This design was run with a modified .lib file in place of the original IHP SG13G2 PDK's. Gate delays, capacitances and power were changed (see the excerpt below), so these are not the results of the original IHP SG13G2. The PDK's .lef, .gds and wire RC files are unchanged.

**src/rtl/cdb_sched_pkg.sv**
```systemverilog
// Shared types, defaults and helpers for the CDB write-back slot scheduler.
package cdb_sched_pkg;

   localparam int unsigned MAX_ID_W  = 4;   // covers the 16-FU upper bound
   localparam int unsigned LAT_VEC_W = 256;

   localparam logic [15:0] DEF_FU_LAT = {4'd6, 4'd4, 4'd1, 4'd1};

   typedef struct packed {
      logic                busy;
      logic [MAX_ID_W-1:0] owner;
   } slot_t;

   function automatic int unsigned fu_lat(input logic [LAT_VEC_W-1:0] lat_vec,
                                          input int unsigned i,
                                          input int unsigned lat_w);
      return 32'(lat_vec >> (i * lat_w)) & ((32'd1 << lat_w) - 32'd1);
   endfunction

endpackage

```
**src/rtl/rr_conflict_arb.sv**
```systemverilog
// Rotating-priority pick-first over a request vector; flags when more than one
// requester was present so the caller can advance its pointer.
module rr_conflict_arb #(
   parameter int unsigned NUM_FU = 4,
   parameter int unsigned ID_W   = 2
) (
   input  logic [NUM_FU-1:0] req,
   input  logic [ID_W-1:0]   ptr,
   output logic [NUM_FU-1:0] gnt,
   output logic              multi
);

   logic        found;
   int unsigned pos;

   always_comb begin
      gnt   = '0;
      multi = 1'b0;
      found = 1'b0;
      pos   = 0;
      for (int unsigned k = 0; k < NUM_FU; k++) begin
         pos = 32'(ptr) + k;
         if (pos >= NUM_FU) pos = pos - NUM_FU;
         if (req[pos]) begin
            if (found) begin
               multi = 1'b1;
            end else begin
               found    = 1'b1;
               gnt[pos] = 1'b1;
            end
         end
      end
   end

endmodule

```
**src/rtl/cdb_slot_sched.sv**
```systemverilog
// CDB write-back scheduler: reserves the bus slot at issue time per FU latency.
// Optional perf counters are enabled with the CDB_SCHED_PERF_EN macro.
module cdb_slot_sched
   import cdb_sched_pkg::*;
#(
   parameter int unsigned              NUM_FU  = 4,
   parameter int unsigned              LAT_W   = 4,
   parameter logic [NUM_FU*LAT_W-1:0]  FU_LAT  = DEF_FU_LAT,
   parameter int unsigned              MAX_LAT = 8,
   parameter int unsigned              ID_W    = $clog2(NUM_FU)
) (
   input  logic               clk,
   input  logic               rst_b,
   input  logic [NUM_FU-1:0]  issue_req,
   output logic [NUM_FU-1:0]  issue_gnt,
   output logic               cdb_vld,
   output logic [ID_W-1:0]    cdb_fu_id,
   output logic [MAX_LAT-1:0] slot_busy
`ifdef CDB_SCHED_PERF_EN
  ,output logic [31:0]        conflict_cnt,
   output logic [31:0]        grant_cnt
`endif
);

   localparam logic [LAT_VEC_W-1:0] FuLatVec = LAT_VEC_W'(FU_LAT);

   slot_t             win_q [MAX_LAT];
   slot_t             win_d [MAX_LAT];
   slot_t             cdb_q, cdb_d;
   logic [ID_W-1:0]   rr_q, rr_d;
   logic [NUM_FU-1:0] req_ok;
   logic [NUM_FU-1:0] grp_req [MAX_LAT];
   logic [NUM_FU-1:0] grp_gnt [MAX_LAT];
   logic              grp_multi [MAX_LAT];
   logic [NUM_FU-1:0] conf_req, conf_gnt;
   logic [ID_W-1:0]   conf_idx;
   logic              conf_multi;
   logic              unused_sig;

   // A requester is eligible only if its target slot is not already reserved.
   always_comb begin
      req_ok = '0;
      for (int unsigned i = 0; i < NUM_FU; i++) begin
         req_ok[i] = issue_req[i] & ~win_q[fu_lat(FuLatVec, i, LAT_W) - 1].busy;
      end
      for (int unsigned j = 0; j < MAX_LAT; j++) begin
         grp_req[j] = '0;
         for (int unsigned i = 0; i < NUM_FU; i++) begin
            if (fu_lat(FuLatVec, i, LAT_W) == j + 1) grp_req[j][i] = req_ok[i];
         end
      end
   end

   for (genvar j = 0; j < MAX_LAT; j++) begin : g_slot_arb
      rr_conflict_arb #(
         .NUM_FU (NUM_FU),
         .ID_W   (ID_W)
      ) u_arb (
         .req   (grp_req[j]),
         .ptr   (rr_q),
         .gnt   (grp_gnt[j]),
         .multi (grp_multi[j])
      );
   end

   // Among groups that had a same-latency conflict, the winner nearest rr_ptr sets the pointer.
   rr_conflict_arb #(
      .NUM_FU (NUM_FU),
      .ID_W   (ID_W)
   ) u_conf_arb (
      .req   (conf_req),
      .ptr   (rr_q),
      .gnt   (conf_gnt),
      .multi (conf_multi)
   );

   always_comb begin
      issue_gnt = '0;
      conf_req  = '0;
      for (int unsigned j = 0; j < MAX_LAT; j++) begin
         issue_gnt = issue_gnt | grp_gnt[j];
         if (grp_multi[j]) conf_req = conf_req | grp_gnt[j];
      end
      conf_idx = '0;
      for (int unsigned i = 0; i < NUM_FU; i++) begin
         if (conf_gnt[i]) conf_idx = ID_W'(i);
      end
      rr_d = rr_q;
      if (|conf_req) rr_d = (conf_idx == ID_W'(NUM_FU - 1)) ? '0 : conf_idx + 1'b1;
   end

   // Shift toward the CDB, then merge this cycle's claims into the shifted window.
   always_comb begin
      for (int unsigned j = 0; j + 1 < MAX_LAT; j++) begin
         win_d[j] = win_q[j+1];
      end
      win_d[MAX_LAT-1] = '0;
      cdb_d            = win_q[0];
      for (int unsigned i = 0; i < NUM_FU; i++) begin
         if (issue_gnt[i]) begin
            if (fu_lat(FuLatVec, i, LAT_W) == 1) begin
               cdb_d.busy  = 1'b1;
               cdb_d.owner = MAX_ID_W'(i);
            end else begin
               win_d[(fu_lat(FuLatVec, i, LAT_W) >= 2) ? fu_lat(FuLatVec, i, LAT_W) - 2 : 0] =
                  '{busy: 1'b1, owner: MAX_ID_W'(i)};
            end
         end
      end
   end

   always_ff @(posedge clk or negedge rst_b) begin
      if (!rst_b) begin
         for (int unsigned j = 0; j < MAX_LAT; j++) win_q[j] <= '0;
         cdb_q <= '0;
         rr_q  <= '0;
      end else begin
         win_q <= win_d;
         cdb_q <= cdb_d;
         rr_q  <= rr_d;
      end
   end

   always_comb begin
      slot_busy = '0;
      for (int unsigned j = 0; j < MAX_LAT; j++) slot_busy[j] = win_q[j].busy;
   end

   assign cdb_vld    = cdb_q.busy;
   assign cdb_fu_id  = cdb_q.owner[ID_W-1:0];
   assign unused_sig = ^{conf_multi, cdb_q.owner};

`ifdef CDB_SCHED_PERF_EN
   logic [32:0] grant_sum;
   logic        any_denied;

   assign grant_sum  = {1'b0, grant_cnt} + 33'($countones(issue_gnt));
   assign any_denied = |(issue_req & ~issue_gnt);

   always_ff @(posedge clk or negedge rst_b) begin
      if (!rst_b) begin
         conflict_cnt <= '0;
         grant_cnt    <= '0;
      end else begin
         if (any_denied && (conflict_cnt != '1)) conflict_cnt <= conflict_cnt + 32'd1;
         grant_cnt <= grant_sum[32] ? '1 : grant_sum[31:0];
      end
   end
`endif

endmodule
```
**config.mk**
```make
export PLATFORM = ihp-sg13g2
export DESIGN_NAME = cdb_slot_sched
export DESIGN_NICKNAME = d
export VERILOG_FILES = /design/src/rtl/cdb_sched_pkg.sv /design/src/rtl/rr_conflict_arb.sv /design/src/rtl/cdb_slot_sched.sv
export SDC_FILE = /design/constraint.sdc
export NUM_CORES = 1
export LEC_CHECK = 0
export BUFFER_PORTS_ARGS = -buffer_cell sg13g2_buf_2
export CAP_MARGIN = 25
export CORE_AREA = 24 24 87 90
export DETAILED_ROUTE_END_ITERATION = 12
export DIE_AREA = 0 0 111 114
export GPL_ROUTABILITY_DRIVEN = 0
export GPL_TIMING_DRIVEN = 0
export LIB_FILES = /design/modified/sg13g2_stdcell_typ_1p20V_25C.lib
export PLACE_DENSITY = 0.39
export SLEW_MARGIN = 40
export SYNTH_ARGS = -nofsm -noshare
export SYNTH_HDL_FRONTEND = slang
export SYNTH_SLANG_ARGS = --single-unit
```
**constraint.sdc**
```tcl
create_clock -name clk -period 0.8 [get_ports clk]
set_input_delay 0.04 -clock clk [delete_from_list [all_inputs] [get_ports clk]]
set_output_delay 0.04 -clock clk [all_outputs]
set_load 0.01 [all_outputs]
```
**ihp-sg13g2_excerpts/config.mk**
```make
# From ihp-sg13g2/config.mk (excerpt)
# A value set with ?= is a default, which the design's own settings replace.
export DONT_USE_CELLS += \
sg13g2_lgcp_1 \
sg13g2_sighold \
sg13g2_slgcp_1 \
sg13g2_dfrbp_2
export MIN_ROUTING_LAYER    ?= Metal2
export MAX_ROUTING_LAYER    ?= Metal5
```
**ihp-sg13g2_excerpts/tech.lef**
```lef
# From ihp-sg13g2/lef/sg13g2_tech.lef (excerpt)
LAYER Metal1
  TYPE ROUTING ;
  DIRECTION HORIZONTAL ;
  PITCH 0.42 ;
  WIDTH 0.16 ;
END Metal1
LAYER Metal2
  TYPE ROUTING ;
  DIRECTION VERTICAL ;
  PITCH 0.48 ;
  WIDTH 0.20 ;
END Metal2
LAYER Metal3
  TYPE ROUTING ;
  DIRECTION HORIZONTAL ;
  PITCH 0.42 ;
  WIDTH 0.20 ;
END Metal3
LAYER Metal4
  TYPE ROUTING ;
  DIRECTION VERTICAL ;
  PITCH 0.48 ;
  WIDTH 0.20 ;
END Metal4
LAYER Metal5
  TYPE ROUTING ;
  DIRECTION HORIZONTAL ;
  PITCH 0.42 ;
  WIDTH 0.20 ;
END Metal5
# From ihp-sg13g2/lef/sg13g2_stdcell.lef (excerpt)
SITE CoreSite
  CLASS CORE ;
  SIZE 0.48 BY 3.78 ;
END CoreSite
```
**ihp-sg13g2_excerpts/setRC.tcl**
```tcl
# From ihp-sg13g2/setRC.tcl (excerpt)
# Resistance in kohm and capacitance in pF, per um of wire. Final timing uses extracted values instead.
set_layer_rc -layer Metal2 -resistance 2.53519E-03 -capacitance 1.69121E-04
set_layer_rc -layer Metal3 -resistance 1.54329E-03 -capacitance 1.82832E-04
set_layer_rc -layer Metal4 -resistance 6.31424E-04 -capacitance 1.66454E-04
set_layer_rc -layer Metal5 -resistance 6.84051E-04 -capacitance 8.57431E-05
set_wire_rc -signal -resistance 2.07259E-03 -capacitance 1.73072E-04
set_wire_rc -clock -resistance 2.48603E-03 -capacitance 1.44812E-04
```
**ihp-sg13g2_excerpts/modified/cells.lib**
```liberty
/* modified .lib (not the original values) */
/* An excerpt, not the whole library; the values are the modified ones that the flow read. Cells:
   for some kinds of gate, the type with the most instances after synthesis (run 1). Some cells of
   the worst setup path after layout (run 1) are included. Some of that path's arcs have their delay
   table, with only the index points near the path's slews and loads. Further tables are examples,
   with their first few index points only. Everything else is left out. */
/* /design/modified/sg13g2_stdcell_typ_1p20V_25C.lib (modified) */
library (sg13g2_stdcell_typ_1p20V_25C) {
  delay_model : table_lookup;
  capacitive_load_unit (1,pf);
  leakage_power_unit : "1pW";
  time_unit : "1ns";
  voltage_unit : "1V";
  nom_voltage : 1.2;
  power_lut_template (POWER_7x7ds1) {
    variable_1 : input_transition_time;
    variable_2 : total_output_net_capacitance;
  }
  lu_table_template (TIMING_DELAY_7x7ds1) {
    variable_1 : input_net_transition;
    variable_2 : total_output_net_capacitance;
  }
  power_lut_template (passive_POWER_7x1ds1) {
    variable_1 : input_transition_time;
  }
  cell (sg13g2_a22oi_1) {
    area : 10.8486;
    cell_leakage_power : 201.354;
    pin (Y) {
      direction : "output";
      function : "!((A1*A2)+(B1*B2))";
      timing () {
        related_pin : "A1";
        timing_sense : negative_unate;
        timing_type : combinational;
        cell_rise (TIMING_DELAY_7x7ds1) {
          index_1 ("0.0186, 0.0966, 0.174");
          index_2 ("0.001, 0.0234");
          values ( \
            "0.0843575, 0.289458", \
            "0.127964, 0.341415", \
            "0.153895, 0.384663" \
          );
        }
      }
    }
    pin (A1) {
      direction : "input";
      capacitance : 0.00325879;
      rise_capacitance : 0.0032346;
      fall_capacitance : 0.00328298;
    }
    pin (A2) {
      direction : "input";
      capacitance : 0.00325047;
      rise_capacitance : 0.00330441;
      fall_capacitance : 0.00319655;
    }
    pin (B1) {
      direction : "input";
      capacitance : 0.00318976;
      rise_capacitance : 0.0033338;
      fall_capacitance : 0.00304573;
    }
    pin (B2) {
      direction : "input";
      capacitance : 0.00316616;
      rise_capacitance : 0.00323273;
      fall_capacitance : 0.0030996;
    }
  }
  cell (sg13g2_and2_1) {
    area : 9.072;
    cell_leakage_power : 205.039;
    pin (X) {
      direction : "output";
      function : "(A*B)";
      timing () {
        related_pin : "A";
        timing_sense : positive_unate;
        timing_type : combinational;
        cell_rise (TIMING_DELAY_7x7ds1) {
          index_1 ("0.0186, 0.0966");
          index_2 ("0.001, 0.0234, 0.039");
          values ( \
            "0.0981203, 0.199921, 0.264602", \
            "0.145761, 0.249003, 0.313571" \
          );
        }
      }
    }
    pin (A) {
      direction : "input";
      capacitance : 0.00294937;
      rise_capacitance : 0.00295147;
      fall_capacitance : 0.00294726;
    }
    pin (B) {
      direction : "input";
      capacitance : 0.0029419;
      rise_capacitance : 0.00300382;
      fall_capacitance : 0.00287998;
    }
  }
  cell (sg13g2_buf_1) {
    area : 7.2576;
    cell_leakage_power : 232.769;
    pin (X) {
      direction : "output";
      function : "A";
      internal_power () {
        related_pin : "A";
        rise_power (POWER_7x7ds1) {
          index_1 ("0.0186, 0.0966");
          index_2 ("0.001, 0.0234, 0.039");
          values ( \
            "0.00531441, 0.00569571, 0.00568592", \
            "0.00506204, 0.00537457, 0.005446" \
          );
        }
      }
    }
    pin (A) {
      direction : "input";
      capacitance : 0.00239919;
      rise_capacitance : 0.00243029;
      fall_capacitance : 0.00236809;
    }
  }
  cell (sg13g2_buf_2) {
    area : 9.072;
    pin (X) {
      direction : "output";
      function : "A";
      timing () {
        related_pin : "A";
        timing_sense : positive_unate;
        timing_type : combinational;
        cell_rise (TIMING_DELAY_7x7ds1) {
          index_1 ("0.0186, 0.0966");
          index_2 ("0.001, 0.0468");
          values ( \
            "0.0986802, 0.222116", \
            "0.164575, 0.289912" \
          );
        }
      }
    }
    pin (A) {
      direction : "input";
      capacitance : 0.00277642;
      rise_capacitance : 0.00282278;
      fall_capacitance : 0.00273005;
    }
  }
  cell (sg13g2_dfrbpq_1) {
    area : 48.9888;
    cell_leakage_power : 1312.03;
    pin (Q) {
      direction : "output";
      function : "IQ";
    }
    pin (CLK) {
      direction : "input";
      capacitance : 0.00312974;
      rise_capacitance : 0.00335537;
      fall_capacitance : 0.0028665;
      internal_power () {
        rise_power (passive_POWER_7x1ds1) {
          index_1 ("0.0186, 0.0966, 0.174");
          values ( \
            "0.0159074, 0.0153511, 0.0153891" \
          );
        }
      }
    }
    pin (D) {
      direction : "input";
      capacitance : 0.00160417;
      rise_capacitance : 0.00159277;
      fall_capacitance : 0.00161558;
    }
    pin (RESET_B) {
      direction : "input";
      capacitance : 0.00574793;
      rise_capacitance : 0.00575915;
      fall_capacitance : 0.00573857;
    }
    ff (IQ,IQN) {
      clear : "RESET_B'";
      clocked_on : "CLK";
      next_state : "D";
    }
  }
  cell (sg13g2_dfrbpq_2) {
    area : 50.8032;
    pin (Q) {
      direction : "output";
      function : "IQ";
      timing () {
        related_pin : "CLK";
        timing_sense : non_unate;
        timing_type : rising_edge;
        cell_fall (TIMING_DELAY_7x7ds1) {
          index_1 ("0.0966, 0.174, 0.3294");
          index_2 ("0.001, 0.0468");
          values ( \
            "0.251379, 0.328009", \
            "0.282516, 0.35914", \
            "0.327608, 0.404242" \
          );
        }
      }
    }
    pin (CLK) {
      direction : "input";
      capacitance : 0.00314034;
      rise_capacitance : 0.00336635;
      fall_capacitance : 0.00287665;
    }
    pin (D) {
      direction : "input";
      capacitance : 0.00160831;
      rise_capacitance : 0.00159706;
      fall_capacitance : 0.00161956;
    }
    pin (RESET_B) {
      direction : "input";
      capacitance : 0.00579771;
      rise_capacitance : 0.00580942;
      fall_capacitance : 0.00578796;
    }
    ff (IQ,IQN) {
      clear : "RESET_B'";
      clocked_on : "CLK";
      next_state : "D";
    }
  }
  cell (sg13g2_inv_1) {
    area : 5.4432;
    cell_leakage_power : 124.116;
    pin (Y) {
      direction : "output";
      function : "!(A)";
      timing () {
        related_pin : "A";
        timing_sense : negative_unate;
        timing_type : combinational;
        cell_rise (TIMING_DELAY_7x7ds1) {
          index_1 ("0.0186, 0.0966, 0.174");
          index_2 ("0.001, 0.0234");
          values ( \
            "0.027968, 0.11546", \
            "0.0541734, 0.173235", \
            "0.0672646, 0.219001" \
          );
        }
      }
    }
    pin (A) {
      direction : "input";
      capacitance : 0.00295347;
      rise_capacitance : 0.00300678;
      fall_capacitance : 0.00290018;
    }
  }
  cell (sg13g2_mux2_1) {
    area : 18.144;
    cell_leakage_power : 490.215;
    pin (X) {
      direction : "output";
      function : "(!S*A0)+(S*A1)";
      timing () {
        related_pin : "A0";
        timing_sense : positive_unate;
        timing_type : combinational;
        cell_rise (TIMING_DELAY_7x7ds1) {
          index_1 ("0.0186, 0.0966, 0.174");
          index_2 ("0.001, 0.0234");
          values ( \
            "0.0754296, 0.142855", \
            "0.109336, 0.177079", \
            "0.13241, 0.201005" \
          );
        }
      }
      internal_power () {
        related_pin : "S";
        rise_power (POWER_7x7ds1) {
          index_1 ("0.0186, 0.0966");
          index_2 ("0.001, 0.0234, 0.039");
          values ( \
            "0.00943984, 0.00983566, 0.00986426", \
            "0.00934485, 0.0097206, 0.00978134" \
          );
        }
      }
    }
    pin (A0) {
      direction : "input";
      capacitance : 0.00339227;
      rise_capacitance : 0.00344407;
      fall_capacitance : 0.00334046;
    }
    pin (A1) {
      direction : "input";
      capacitance : 0.00351922;
      rise_capacitance : 0.00357082;
      fall_capacitance : 0.00346763;
    }
    pin (S) {
      direction : "input";
      capacitance : 0.00616138;
      rise_capacitance : 0.00621784;
      fall_capacitance : 0.00610492;
    }
  }
  cell (sg13g2_nand3b_1) {
    area : 12.7008;
    cell_leakage_power : 189.679;
    pin (Y) {
      direction : "output";
      function : "!(!A_N*B*C)";
      timing () {
        related_pin : "A_N";
        timing_sense : positive_unate;
        timing_type : combinational;
        cell_rise (TIMING_DELAY_7x7ds1) {
          index_1 ("0.0186, 0.0966, 0.174");
          index_2 ("0.001, 0.0234");
          values ( \
            "0.0516134, 0.11233", \
            "0.0830462, 0.144358", \
            "0.103008, 0.164735" \
          );
        }
      }
    }
    pin (A_N) {
      direction : "input";
      capacitance : 0.00297823;
      rise_capacitance : 0.00301838;
      fall_capacitance : 0.00293807;
    }
    pin (B) {
      direction : "input";
      capacitance : 0.00398394;
      rise_capacitance : 0.00412558;
      fall_capacitance : 0.00384229;
    }
    pin (C) {
      direction : "input";
      capacitance : 0.00400639;
      rise_capacitance : 0.00416894;
      fall_capacitance : 0.00384383;
    }
  }
  cell (sg13g2_nor2b_1) {
    area : 9.072;
    cell_leakage_power : 349.091;
    pin (Y) {
      direction : "output";
      function : "!(A+!B_N)";
    }
    pin (A) {
      direction : "input";
      capacitance : 0.00306965;
      rise_capacitance : 0.00314725;
      fall_capacitance : 0.00299206;
    }
    pin (B_N) {
      direction : "input";
      capacitance : 0.00237923;
      rise_capacitance : 0.00241094;
      fall_capacitance : 0.00234753;
    }
  }
  cell (sg13g2_nor2b_2) {
    area : 12.7008;
    pin (Y) {
      direction : "output";
      function : "!(A+!B_N)";
      timing () {
        related_pin : "A";
        timing_sense : negative_unate;
        timing_type : combinational;
        cell_rise (TIMING_DELAY_7x7ds1) {
          index_1 ("0.0186, 0.0966");
          index_2 ("0.001, 0.0468");
          values ( \
            "0.0516128, 0.280422", \
            "0.0861929, 0.339768" \
          );
        }
      }
    }
    pin (A) {
      direction : "input";
      capacitance : 0.00595523;
      rise_capacitance : 0.00611938;
      fall_capacitance : 0.0057911;
    }
    pin (B_N) {
      direction : "input";
      capacitance : 0.00281449;
      rise_capacitance : 0.00286127;
      fall_capacitance : 0.00276772;
    }
  }
  cell (sg13g2_or3_2) {
    area : 14.5152;
    cell_leakage_power : 357.808;
    pin (X) {
      direction : "output";
      function : "(A+B+C)";
      timing () {
        related_pin : "A";
        timing_sense : positive_unate;
        timing_type : combinational;
        cell_rise (TIMING_DELAY_7x7ds1) {
          index_1 ("0.0186, 0.0966");
          index_2 ("0.001, 0.0468, 0.078");
          values ( \
            "0.0930859, 0.185158, 0.240066", \
            "0.147806, 0.240761, 0.295511" \
          );
        }
      }
    }
    pin (A) {
      direction : "input";
      capacitance : 0.0033614;
      rise_capacitance : 0.00337217;
      fall_capacitance : 0.00335061;
    }
    pin (B) {
      direction : "input";
      capacitance : 0.003278;
      rise_capacitance : 0.00332323;
      fall_capacitance : 0.00323277;
    }
    pin (C) {
      direction : "input";
      capacitance : 0.00311572;
      rise_capacitance : 0.0032435;
      fall_capacitance : 0.00298795;
    }
  }
  cell (sg13g2_tielo) {
    area : 7.2576;
    cell_leakage_power : 122.638;
    pin (L_LO) {
      direction : "output";
      function : "0";
    }
  }
}
```
# results with the modified .lib
======== Word level (Yosys, flattened, before mapping) ========
Cells that the tools add are included.
operators by class
  $add $sub $neg .......................... 8
  order comparisons ....................... 12
  equality and inequality tests ........... 1
  mux-type cells .......................... 142
  bitwise operators ....................... 34
  reduce and logical (&&, ||, !) cells .... 5
operators with widths
  cell                                                                     count
  4-bit 2-to-1 mux                                                         43
  32-bit by 1-bit >= comparator with 1-bit output (second input constant)  4
  32-bit by 3-bit < comparator with 1-bit output (second input constant)   4
  32-bit 2-to-1 mux                                                        4
  4-bit bitwise OR                                                         29
  32-bit by 3-bit >= comparator with 1-bit output (second input constant)  3
  32-bit by 3-bit subtractor with 32-bit output (second input constant)    3
  1-bit 2-to-1 mux                                                         64
  1-bit binary-select mux with 2-bit select                                20
  5-bit 2-to-1 mux                                                         4
  1-bit demux with 2-bit select                                            4
  2-bit by 2-bit adder with 3-bit output (second input constant)           2
  2-bit 2-to-1 mux                                                         3
  1-bit logical AND                                                        4
  4-bit OR reduction                                                       1
  2-bit by 3-bit subtractor with 4-bit output (second input constant)      1
  2-bit by 1-bit adder with 3-bit output (second input constant)           1
  1-bit bitwise AND                                                        3
  2-bit by 3-bit >= comparator with 1-bit output (second input constant)   1
  2-bit by 1-bit adder with 2-bit output (second input constant)           1
  2-bit == test (second input constant)                                    1
  1-bit NOT                                                                2
storage, ports and cells
  register bits after elaboration ......... 30
  input bits .............................. 6
  output and inout port bits .............. 15

======== Logic depth before layout (Yosys ltp) ========
Gate-level depths: netlist (run 1).
  word-level depth ........................ 48
  depth in mapped cells ................... 2
  depth with buffers taken out ............ 2

======== Cells and area by module ========
A second synthesis (run 1) with hierarchy kept.
second synthesis, totals
  cells, all modules ...................... 298
  area total of the unflattened synthesis .. 3,314.3 µm²
modules (own cells, without submodules)
  module                                     times used  cells an instance  area an instance (µm²)  sequential area each (µm²)
  rr_conflict_arb (g_slot_arb[1].u_arb ...)  7           25                 230.4                   0.0
  cdb_slot_sched                             1           73                 1,222.3                 636.9
  rr_conflict_arb (g_slot_arb[0].u_arb ...)  2           25                 239.5                   0.0

======== Worst setup path after synthesis (run 1) ========
OpenSTA, ideal clock, no wires.
  path kind ............................... reg-to-reg
  from .................................... register, netlist name win_q[36]
  to ...................................... register rr_q[0]
  library setup time ...................... 0.146 ns
  arrival time ............................ 0.545 ns
  data required time ...................... 0.654 ns
  path slack .............................. 0.109 ns
  cell stages (with the launch flop) ...... 3
  path buffers ............................ 0
  cell sequence ........................... dfrbpq_1 -> nand3b_1 -> mux2_1
RTL lines
  what                  line                   source
  to (signal assigned)  cdb_slot_sched.sv:120  rr_q <= rr_d;
  to (decl)             cdb_slot_sched.sv:30   logic [ID_W-1:0] rr_q, rr_d;

======== Cells and area after synthesis (run 1), for the excerpt's cell types ========
cells by type
  library cell     count  total area (µm²)
  dfrbpq_1         13     636.9
  buf_1            9      65.3
  mux2_1           2      36.3
  nand3b_1         2      25.4
  nor2b_1          2      18.1
  or3_2            1      14.5
  nor2b_2          1      12.7
  a22oi_1          1      10.8
  and2_1           1      9.1
  tielo            1      7.3
  inv_1            1      5.4
  other types (3)  4      36.3
  all cells        38     878.1

======== Slew, load and delay along the final worst setup path (run 1) ========
With extracted wires. A load is pins plus wire; the timer also models wire resistance, so a delay can differ from the table's value at that load.
launch
  path kind ............................... reg-to-output
  launch clock arrival .................... 0.3242 ns
arcs
  library cell  pins      edges         wire delay to the input (ns)  slew at the input (ns)  fanout  load (pF)  cell delay (ns)  arrival at the output (ns)
  dfrbpq_2      CLK -> Q  rise -> fall  0.0000                        0.1334                  5       0.0207     0.2991           0.6233
  nor2b_2       A -> Y    fall -> rise  0.0002                        0.0545                  2       0.0076     0.1022           0.7257
  and2_1        A -> X    rise -> rise  0.0000                        0.0905                  1       0.0043     0.1571           0.8828
  buf_2         A -> X    rise -> rise  0.0000                        0.0484                  1       0.0136     0.1578           1.0407
end of the path
  arrival time ............................ 1.0409 ns
  data required time ...................... 0.7600 ns
  path slack .............................. -0.2809 ns

# results with the modified .lib
==> results of run 1 <==
[power by group]
part	internal [uW]	switching, uW	total [uW]
logic	141	92.6	233
registers	1350	30.1	1380
clock network	73.9	136	210
[cell usage in the layout (no fill, tap or decap), types with 2 or more instances in the layout]
| master | n |
|---|---|
| nor2b_1 | 2 |
| mux2_1 | 2 |
| inv_1 | 2 |
| nand3b_1 | 2 |
| dlygate4sd3_1 | 2 |
| tielo | 3 |
| buf_2 | 20 |
| buf_1 | 18 |
| dfrbpq_2 | 5 |
| nand2b_2 | 2 |
| dfrbpq_1 | 8 |
[flip-flops by register name, indices dropped and copies added, names as in the netlist]
name       flops
cdb_fu_id      2
cdb_vld        1
slot_busy      1
win_q          3
win_d          4
rr_q           2
[stage by stage]
step | utilization, % | total power [uW] | instance area [um2] | worst slack, ps | TNS [ps]
floorplan | - | 1510 | 893 | 109 | 0
global placement | 27.5 | 1570 | 1050 | 39.7 | 0
detailed placement | 27.9 | 1570 | 1060 | -86.7 | -686
CTS | 30.9 | 1810 | 1180 | -302 | -1730
global route | 32.3 | 1890 | 1230 | -371 | -2950
finish | 32.3 | 1830 | 1230 | -281 | -1860
[what timing repair did]
action	CTS	global route
pin swaps	2	3
gates resized for setup	5	5
setup endpoints to repair	11	15
endpoints found under the hold margin	2	0
hold buffers	2	0
setup buffers	5	4
[layer usage]
layer | vias to the layer above | global-route usage, %
Metal1 | 190 | -
Metal2 | 136 | 3.59
Metal3 | 0 | 3.67
Metal4 | 0 | 0
Metal5 | - | 0
[worst min-delay path by stage]
stage | start | to | slack [ps] | cells past startpoint
after floorplan | issue_req[3] | win_d[20] | 80 | 0
after global placement | issue_req[3] | win_d[20] | 190 | 1
after detailed placement | issue_req[3] | win_d[20] | 200 | 1
after global routing | issue_req[1] | cdb_fu_id[0] | 10 | 3
after CTS | issue_req[1] | cdb_fu_id[0] | 0.9 | 3
final | issue_req[1] | cdb_fu_id[0] | 40 | 3
[cell type report]
| type | count | area [um2] |
|---|---|---|
| fillers | 256 | 2580 |
| flip-flops and latches | 13 | 646 |
| repair buffers | 29 | 276 |
| multi-input cells | 14 | 180 |
| plain buffers | 9 | 65.3 |
| clock buffers | 3 | 27.2 |
| tie cells | 3 | 21.8 |
| clock inverters | 1 | 5.44 |
| inverters | 1 | 5.44 |
[critical path, delay by kind of cell (launching register included)]
kind	cells	cell delay, ps
and+or+nand+nor	2	260
DFF	1	300
buffers and inverters	1	160
[cell families (layout without fill, tap and decap cells)]
family          count (synthesis)  count (layout)  synth area share [%]
compound gates                  2               2                  2.27
buf+inv                        10              43                  8.06
flops                          13              13                  72.5
mux                             2               2                  4.13
other cells                     1               3                 0.826
simple gates                   10              10                  12.2
==> qor.txt, run 1 <==
Clock Latency Late Sink - 320 ps
area of the core - 3800 um2
CP max FO - 5
post-DP HPWL - 1220 um
final hold vios - 0
worst min-delay path class - in2reg
CTS tree - built
GRT overflow - 0
Fin Hold WS - 36.3 ps
worst path cell trace - nor2b_2 > and2_1 > buf_2
Crit Reg-Reg Startpoint - win_q[36]
num ports - 21
RSZ-0062 raised after global routing - true
synth unique cells - 14
Reg2Reg Depth - 4
ant diodes - 0
clk buf depth - 2
Routed WL per cell - 22.2 um
Worst setup EP type - output port
Area Overhead vs Synth - 39.7%
DR pass1 iterations - 2
TritonCTS Sinks - 13
first-pass GRT wire length - 2300 um
Die Wd - 111 um
Cells after Synth - 38
Main synth FF type - dfrbpq_1
status - finished, violations left
Max Clk Rate - 0.925 GHz
Crit Path Class - reg2out
number of global-route vias before repair - 343
maximum vdd drop - 0.00858 V
detailed-route vias per instance - 4.47
reg2reg setup slack - -220 ps
dpl cells - 59
row count - 16
CTS H-tree lvls - 1
Period minus WS final - 1080 ps
Root Buffer Master - buf_2
initial antenna violation count - 0
max layer used - Metal3
Final Slew Violations - 0
Metal3 wire len - 895 um
ANT nets after route - 0
failing checks - negative setup slack
max_slew headroom - 82.7%
worst stage delay on the critical path - 300 ps
synth warn - 1
GR Util All Layers - 1.82%
max-fanout violation count - 0
number of remaining DRC errors - 0
Initial Utilization - 23.1%
PnR worst setup slack - -281 ps
fin crit share - 135%
leading area contributor after synthesis - dfrbpq_1
r2r endpoint - rr_q[0]
routed wire length - 1620 um
die height - 114 um
pwr/cell area - 1490 nW/um2
pin count of the biggest net entering global routing - 9
Layout Nets - 80
top-area cell type share of the netlist area - 72.5%
crit start category - register
Tapcells - 0
share of cells above drive strength 1 - 42.5%
Metal4 WL post-DR - 0 um
Non-Filler Instances - 73
IO Port Bufs - 17
Netlist Area Pre-Place - 878 um2
top-count cell post-synth - dfrbpq_1
wl on Metal2 - 726 um
Post-Syn Area per Cell - 23.1 um2
Num CTS Buffers - 3
# Max-Cap Violations - 0
Post-synth top cells - dfrbpq_1, buf_1
Crit-path slowest cell - dfrbpq_2
top post-synthesis cells by area - dfrbpq_1, buf_1, mux2_1, nand3b_1, nand2b_1
Die Area - 12,700 um2
sequential share of the synthesized area - 72.5%
endpoints failing setup - 12
Slew @ Worst Pin - 434 ps
Leakage - 0.354 uW
#FFs+latches synth - 13
CP endpoint - issue_gnt[0]
critical path data arrival time - 1040 ps
clk_skew - 0.281 ps
initial DRC count - 16
Via Count - 326
worst setup path start - win_q[36]
Worst-path clk slew - 130 ps
CP required - 760 ps
Note: power is estimated with default switching activity, not from simulation.
==> run 2: changes to the inputs <==
- ABC_AREA: not set -> 1
- PLACE_DENSITY: 0.39 -> 0.4
# results with the modified .lib
==> run 2 against run 1 <==
The run still ends with negative setup slack unresolved. Design area increased by 5.6%. Synthesized cell count increased by 37%. Non-clock buffer count decreased by 1. Clock power about the same. First-iteration DRC count decreased by 19%. Wire length increased by 6.4%. Die area unchanged. Setup slack got worse by 3.7 ps. Register-to-register slack improved by 70 ps. Final cell count increased by 18%. Critical path depth increased by 2. Critical endpoint unchanged. Largest power group unchanged. Highest routed layer is now Metal4.
==> qor.txt, run 2 <==
number of global-route vias before repair - 373 (+8.7%)
number of flip-flops in the largest register - 4 (unchanged)
top-count cell post-synth - nand2_1
clk buf depth - 2 (unchanged)
leading area contributor after synthesis - dfrbpq_1
initial antenna violation count - 0 (unchanged)
ant diodes - 0 (unchanged)
worst hold stages - 3 (unchanged)
Via Count - 366 (+12%)
reg2reg setup slack - -150 ps (+70 ps)
share of cells above drive strength 1 - 40.7% (-1.8 points)
Leakage - 0.348 uW (-1.8%)
most frequent cells in the layout - buf_2, buf_1, dfrbpq_1, nand2_1, inv_1
critical path data arrival time - 1040 ps (about the same)
Final Cell Area - 1300 um2 (+5.6%)
top post-synthesis cells by area - dfrbpq_1, nand2_1, buf_1, inv_1, nand3b_1
GRT overflow - 0 (unchanged)
maximum vdd drop - 0.0150 V (+75%)
Root Buffer Master - buf_2
endpoints failing setup - 12 (unchanged)
Max Clk Rate - 0.922 GHz (-0.34%)
Die Wd - 111 um (unchanged)
synth warn - 1 (unchanged)
synth unique cells - 11 (-3)
#FFs+latches synth - 13 (unchanged)
Num CTS Buffers - 3 (unchanged)
worst stage delay on the critical path - 290 ps (about the same)
detailed-route vias per instance - 4.26 (-4.7%)
clk_skew - 3.43 ps (+3.15 ps)
post-DP HPWL - 1260 um (+2.7%)
Area Overhead vs Synth - 41.1%
failing checks - negative setup slack
Cells after Synth - 52 (+37%)
part of the power in registers - 77.0% (+1.3 points)
row count - 16 (unchanged)
pin count of the biggest net entering global routing - 9 (unchanged)
crit path buf inv count - 3 (+2)
IO Port Bufs - 17 (unchanged)
Crit-path slowest cell - dfrbpq_2
placed instance area - 1100 um2 (+3.8%)
Slew @ Worst Pin - 411 ps (-22.8 ps)
Metal4 WL post-DR - 6 um (+6 um)
Worst setup EP type - output port
worst path cell trace - inv_4 > nand2_2 > o21ai_1 > inv_1 > buf_2
# Max-Cap Violations - 0 (unchanged)
Crit Path Class - reg2out
DR pass1 iterations - 4 (+2)
Routed WL per cell - 20.1 um (-9.7%)
TritonCTS Sinks - 13 (unchanged)
CP max FO - 3 (-2)
wl on Metal2 - 812 um (+12%)
GR Util All Layers - 1.96% (+0.13 points)
CTS H-tree lvls - 1 (unchanged)
Metal3 wire len - 905 um (+1.1%)
total chip power - 1730 uW (-5.4%)
final hold vios - 0 (unchanged)
PnR worst setup slack - -285 ps (-3.66 ps)
delay-heaviest family, CP - flip-flops
Initial Utilization - 24.1% (+1.0 points)
Layout Nets - 93 (+16%)
Post-synth top cells - nand2_1, dfrbpq_1, buf_1, inv_1
Die Area - 12,700 um2 (unchanged)
clock power share - 12.3% (+0.8 points)
Comb power frac - 10.8% (-2.0 points)
CP required - 760 ps (about the same)
Worst-path clk slew - 140 ps (about the same)
ANT nets after route - 0 (unchanged)
crit start category - register
RSZ-0062 raised after global routing - true
top-area cell type share of the netlist area - 69.4% (-3.2 points)
number of remaining DRC errors - 0 (unchanged)
Final Slew Violations - 0 (unchanged)
first-pass GRT wire length - 2430 um (+6.0%)
Tapcells - 0 (unchanged)
fin crit share - 136% (+0.46 points)
Post-Syn Area per Cell - 17.7 um2 (-24%)
NetSw - 257 uW (-0.58%)
Main synth FF type - dfrbpq_1
num ports - 21 (unchanged)
most common cell after layout, fill and taps aside - buf_2
sw frac - 14.9% (+0.72 points)
Internal - 1470 uW (-6.2%)
area of the core - 3800 um2 (unchanged)
max_slew headroom - 83.6% (+0.91 points)
Netlist Area Pre-Place - 918 um2 (+4.5%)
CTS tree - built
sequential share of the synthesized area - 69.4% (-3.2 points)
Clock Latency Late Sink - 320 ps (about the same)
pwr/cell area - 1330 nW/um2 (-10%)
Period minus WS final - 1080 ps (+3.66 ps)
Reg2Reg Depth - 6 (+2)
initial DRC count - 13 (-3)
worst min-delay path class - in2reg
status - finished, violations left
max-fanout violation count - 0 (unchanged)
CTS Hold Bufs - 3 (+1)
routed wire length - 1730 um (+6.4%)
Crit path depth - 5 (+2)
die height - 114 um (unchanged)
run 2: layer usage:
layer / part of all wire, % / vias up / track usage [%]
Metal1: - / 216 / -
Metal2: 47 / 146 / 3.93
Metal3: 52 / 4 / 3.86
Metal4: 0.35 / 0 / 0
Metal5: 0 / - / 0
run 2: through the flow:
stage / setup TNS, ps / instances / setup WS, ps / hold WS [ps] / util, %
2_1_floorplan: 0 / 54 / 109 / 79.6 / -
3_3_place_gp: 0 / 71 / 47.6 / 193 / 28.6
3_5_place_dp: -438 / 73 / -55.8 / 198 / 29.0
4_1_cts: -1810 / 86 / -275 / 13.7 / 33.3
5_1_grt: -2870 / 86 / -376 / -4.97 / 34.1
6_report: -1620 / 86 / -285 / 43.6 / 34.1
run 2: cell type report:
type                            instances  area (um2)
Inverter                               11        81.6
Multi-Input combinational cell         18         160
Fill cell                             256        2510
Clock inverter                          1        5.44
Tie cell                                3        21.8
Timing Repair Buffer                   28         292
Buffer                                  9        65.3
Clock buffer                            3        27.2
Sequential cell                        13         642
run 2: path summary, 6_finish.rpt:
check                                     to    startpoint
max in group asynchronous          win_d[35]         rst_b
worst min register to register     win_q[35]     win_d[35]
min in group asynchronous          win_q[36]         rst_b
worst max register to register       rr_q[0]     win_q[36]
worst min-delay path                 cdb_vld  issue_req[1]
worst max-delay path            issue_gnt[0]       rr_q[1]
run 2: power by group through the flow:
stage               sequential [uW]  clock [uW]  combinational, uW
floorplan                      1350           0               75.4
global placement               1340           0                127
detailed placement             1350           0                131
CTS                            1320         226                170
global route                   1330         252                208
finish                         1330         212                186
run 2: kinds of logic (layout without fill, tap and decap cells):
| kind of cell | Yosys count | after routing | synth area share [%] |
|---|---|---|---|
| buffers and inverters | 20 | 52 | 14.4 |
| and+or+nand+nor | 17 | 17 | 14.4 |
| DFF | 13 | 13 | 69.4 |
| other | 1 | 3 | 0.791 |
| AOI/OAI and AO/OA | 1 | 1 | 0.988 |
run 2: repair_timing:
item	CTS	global route
pin swaps	0	2
setup buffers	6	1
endpoints found under the setup margin	10	15
gates resized for setup	10	7
gates cloned	0	0
endpoints found under the hold margin	3	1
run 2: tightest hold or removal path, delay by kind of cell:
family | cells | cell delay (ps)
buffers and inverters | 2 | 220
and+or+nand+nor | 1 | 80
==> run 3: changes to the inputs <==
- CELL_PAD_IN_SITES_DETAIL_PLACEMENT: not set -> 1
- CELL_PAD_IN_SITES_GLOBAL_PLACEMENT: not set -> 2
- PLACE_DENSITY: 0.4 -> 0.6
# results with the modified .lib
==> run 3 against run 2 <==
The flow still finishes with violations (negative setup slack). Fmax grew 1.6%. Hold slack worse by 8.2 ps. Count of clock-buffer cells in the layout stayed put. Combinational power fell by 7%. Non-clock buffer count shrank 2. Clock skew down 1.1 ps. Register-to-register slack is essentially flat. Power is 0.81% lower. Clock power about the same. Die area stayed put. Utilization up 0.33 points. Critical path type unchanged. Critical endpoint unchanged.
==> qor.txt, run 3 (synthesis gave the netlist of run 2 again) <==
status - finished, violations left
failing checks - negative setup slack
number of flip-flops in the largest register - 4 (unchanged)
worst min-delay path class - in2reg
number of fill cells - 287 (+12%)
max layer used - Metal3
Num CTS Buffers - 3 (unchanged)
Crit Path Class - reg2out
RSZ-0062 raised after global routing - true
routed wire length - 1740 um (+0.99%)
fin crit share - 133% (-2.1 points)
most frequent cells in the layout - buf_2, buf_1, nand2_1, dfrbpq_1
Period minus WS final - 1070 ps (-16.7 ps)
CP max FO - 3 (unchanged)
initial antenna violation count - 0 (unchanged)
ANT nets after route - 0 (unchanged)
hold endpoint - cdb_vld
critical path data arrival time - 1030 ps (about the same)
Crit path depth - 6 (+1)
num ports - 21 (unchanged)
die height - 114 um (unchanged)
Root Buffer Master - buf_2
reg2reg setup slack - -160 ps (about the same)
Final Slew Violations - 0 (unchanged)
Via Count - 358 (-2.2%)
Worst-path clk slew - 140 ps (about the same)
max_slew headroom - 82.5% (-1.1 points)
# Max-Cap Violations - 0 (unchanged)
wl on Metal2 - 927 um (+14%)
Die Wd - 111 um (unchanged)
Layout Nets - 91 (-2.2%)
clk_skew - 2.33 ps (-1.10 ps)
number of global-route vias before repair - 404 (+8.3%)
Clock Latency Late Sink - 320 ps (about the same)
first-pass GRT wire length - 2690 um (+10%)
Slew @ Worst Pin - 439 ps (+27.3 ps)
CP required - 760 ps (about the same)
GRT overflow - 0 (unchanged)
endpoints failing setup - 11 (-1)
CTS tree - built
Max Clk Rate - 0.936 GHz (+1.6%)
area of the core - 3800 um2 (unchanged)
Final Cell Area - 1310 um2 (+0.98%)
Metal4 WL post-DR - 0 um (-100%)
row count - 16 (unchanged)
detailed-route vias per instance - 4.26 (+0.14%)
number of remaining DRC errors - 0 (unchanged)
IO Port Bufs - 17 (unchanged)
crit start category - register
Leakage - 0.329 uW (-5.4%)
GR Util All Layers - 2.10% (+0.14 points)
post-DP HPWL - 1410 um (+13%)
most common cell after layout, fill and taps aside - buf_2
Crit Reg-Reg Startpoint - win_q[36]
initial DRC count - 14 (+1)
delay-heaviest family, CP - buffers and inverters
worst hold stages - 3 (unchanged)
TritonCTS Sinks - 13 (unchanged)
Final Util - 34.4% (+0.33 points)
max-fanout violation count - 0 (unchanged)
maximum vdd drop - 0.00584 V (-61%)
Area Overhead vs Synth - 42.5%
final hold vios - 0 (unchanged)
DR pass1 iterations - 2 (-2)
worst slack, placed - -120 ps (-64.3 ps)
Initial Utilization - 24.1% (unchanged)
ant diodes - 0 (unchanged)
Tapcells - 0 (unchanged)
pin count of the biggest net entering global routing - 9 (unchanged)
PnR worst setup slack - -268 ps (+16.7 ps)
pwr/cell area - 1310 nW/um2 (-1.8%)
share of cells above drive strength 1 - 45.2% (+4.5 points)
Die Area - 12,700 um2 (unchanged)
Routed WL per cell - 20.7 um (+3.4%)
Metal3 wire len - 814 um (-10%)
worst stage delay on the critical path - 300 ps (about the same)
placed instance area - 1100 um2 (unchanged)
min-delay src - issue_req[1]
worst path cell trace - inv_4 > nand2_2 > inv_2 > o21ai_1 > inv_1 > buf_2
Crit-path slowest cell - dfrbpq_2
Worst setup EP type - output port
Reg2Reg Depth - 6 (unchanged)
r2r endpoint - rr_q[0]
clk buf depth - 2 (unchanged)
crit path buf inv count - 4 (+1)
CTS H-tree lvls - 1 (unchanged)
run 3: through the flow:
| step | power, uW | setup TNS [ps] | instances | hold slack, ps |
|---|---|---|---|---|
| finish | 1710 | -1570 | 84 | 35.3 |
| global route | 1790 | -3010 | 84 | 9.41 |
| CTS | 1720 | -1840 | 82 | 1.26 |
| detailed placement | 1480 | -952 | 73 | 197 |
| global placement | 1470 | 0 | 71 | 194 |
| floorplan | 1420 | 0 | 54 | 79.6 |
run 3: worst max-delay path by stage:
stage / slack, ps / startpoint / endpoint
after floorplan: 110 / win_q[36] / rr_q[0]
after global placement: 30 / win_q[36] / rr_q[0]
after detailed placement: -120 / rst_b / cdb_fu_id[0]
after CTS: -300 / win_q[36] / issue_gnt[1]
after global routing: -410 / win_q[36] / issue_gnt[0]
final: -270 / win_q[36] / issue_gnt[0]
run 3: power by group:
part           switching [uW]  internal [uW]
clock network             136           73.9
registers                24.1           1310
logic                    88.2           85.0
total                     248           1460
run 3: repair_timing:
action / 4_1_cts / 5_1_grt
setup buffers: 2 / 2
gates resized for setup: 12 / 11
hold buffers: 3 / 0
pin swaps: 0 / 1
endpoints found under the setup margin: 11 / 13
endpoints found under the hold margin: 3 / 0
run 3: metal layers:
layer	global-route usage (%)	up-vias
Metal5	0	-
Metal4	0	0
Metal3	3.58	0
Metal2	4.97	146
Metal1	-	212
run 3: area by class of cell:
cell class	count	area, um2	area share [%]
plain buffers	9	65.3	4.99
multi-input cells	18	160	12.2
inverters	11	92.5	7.07
flip-flops and latches	13	644	49.2
clock buffers	3	27.2	2.08
tie cells	3	21.8	1.66
clock inverters	1	5.44	0.416
repair buffers	26	292	22.3
run 3: worst reg2reg max path, stage by stage, from the launching register on:
cell      delay, ps
dfrbpq_2        300
inv_4            60
buf_2           150
nand3_1         150
inv_2            80
nand2_1          70
nand2_1          40
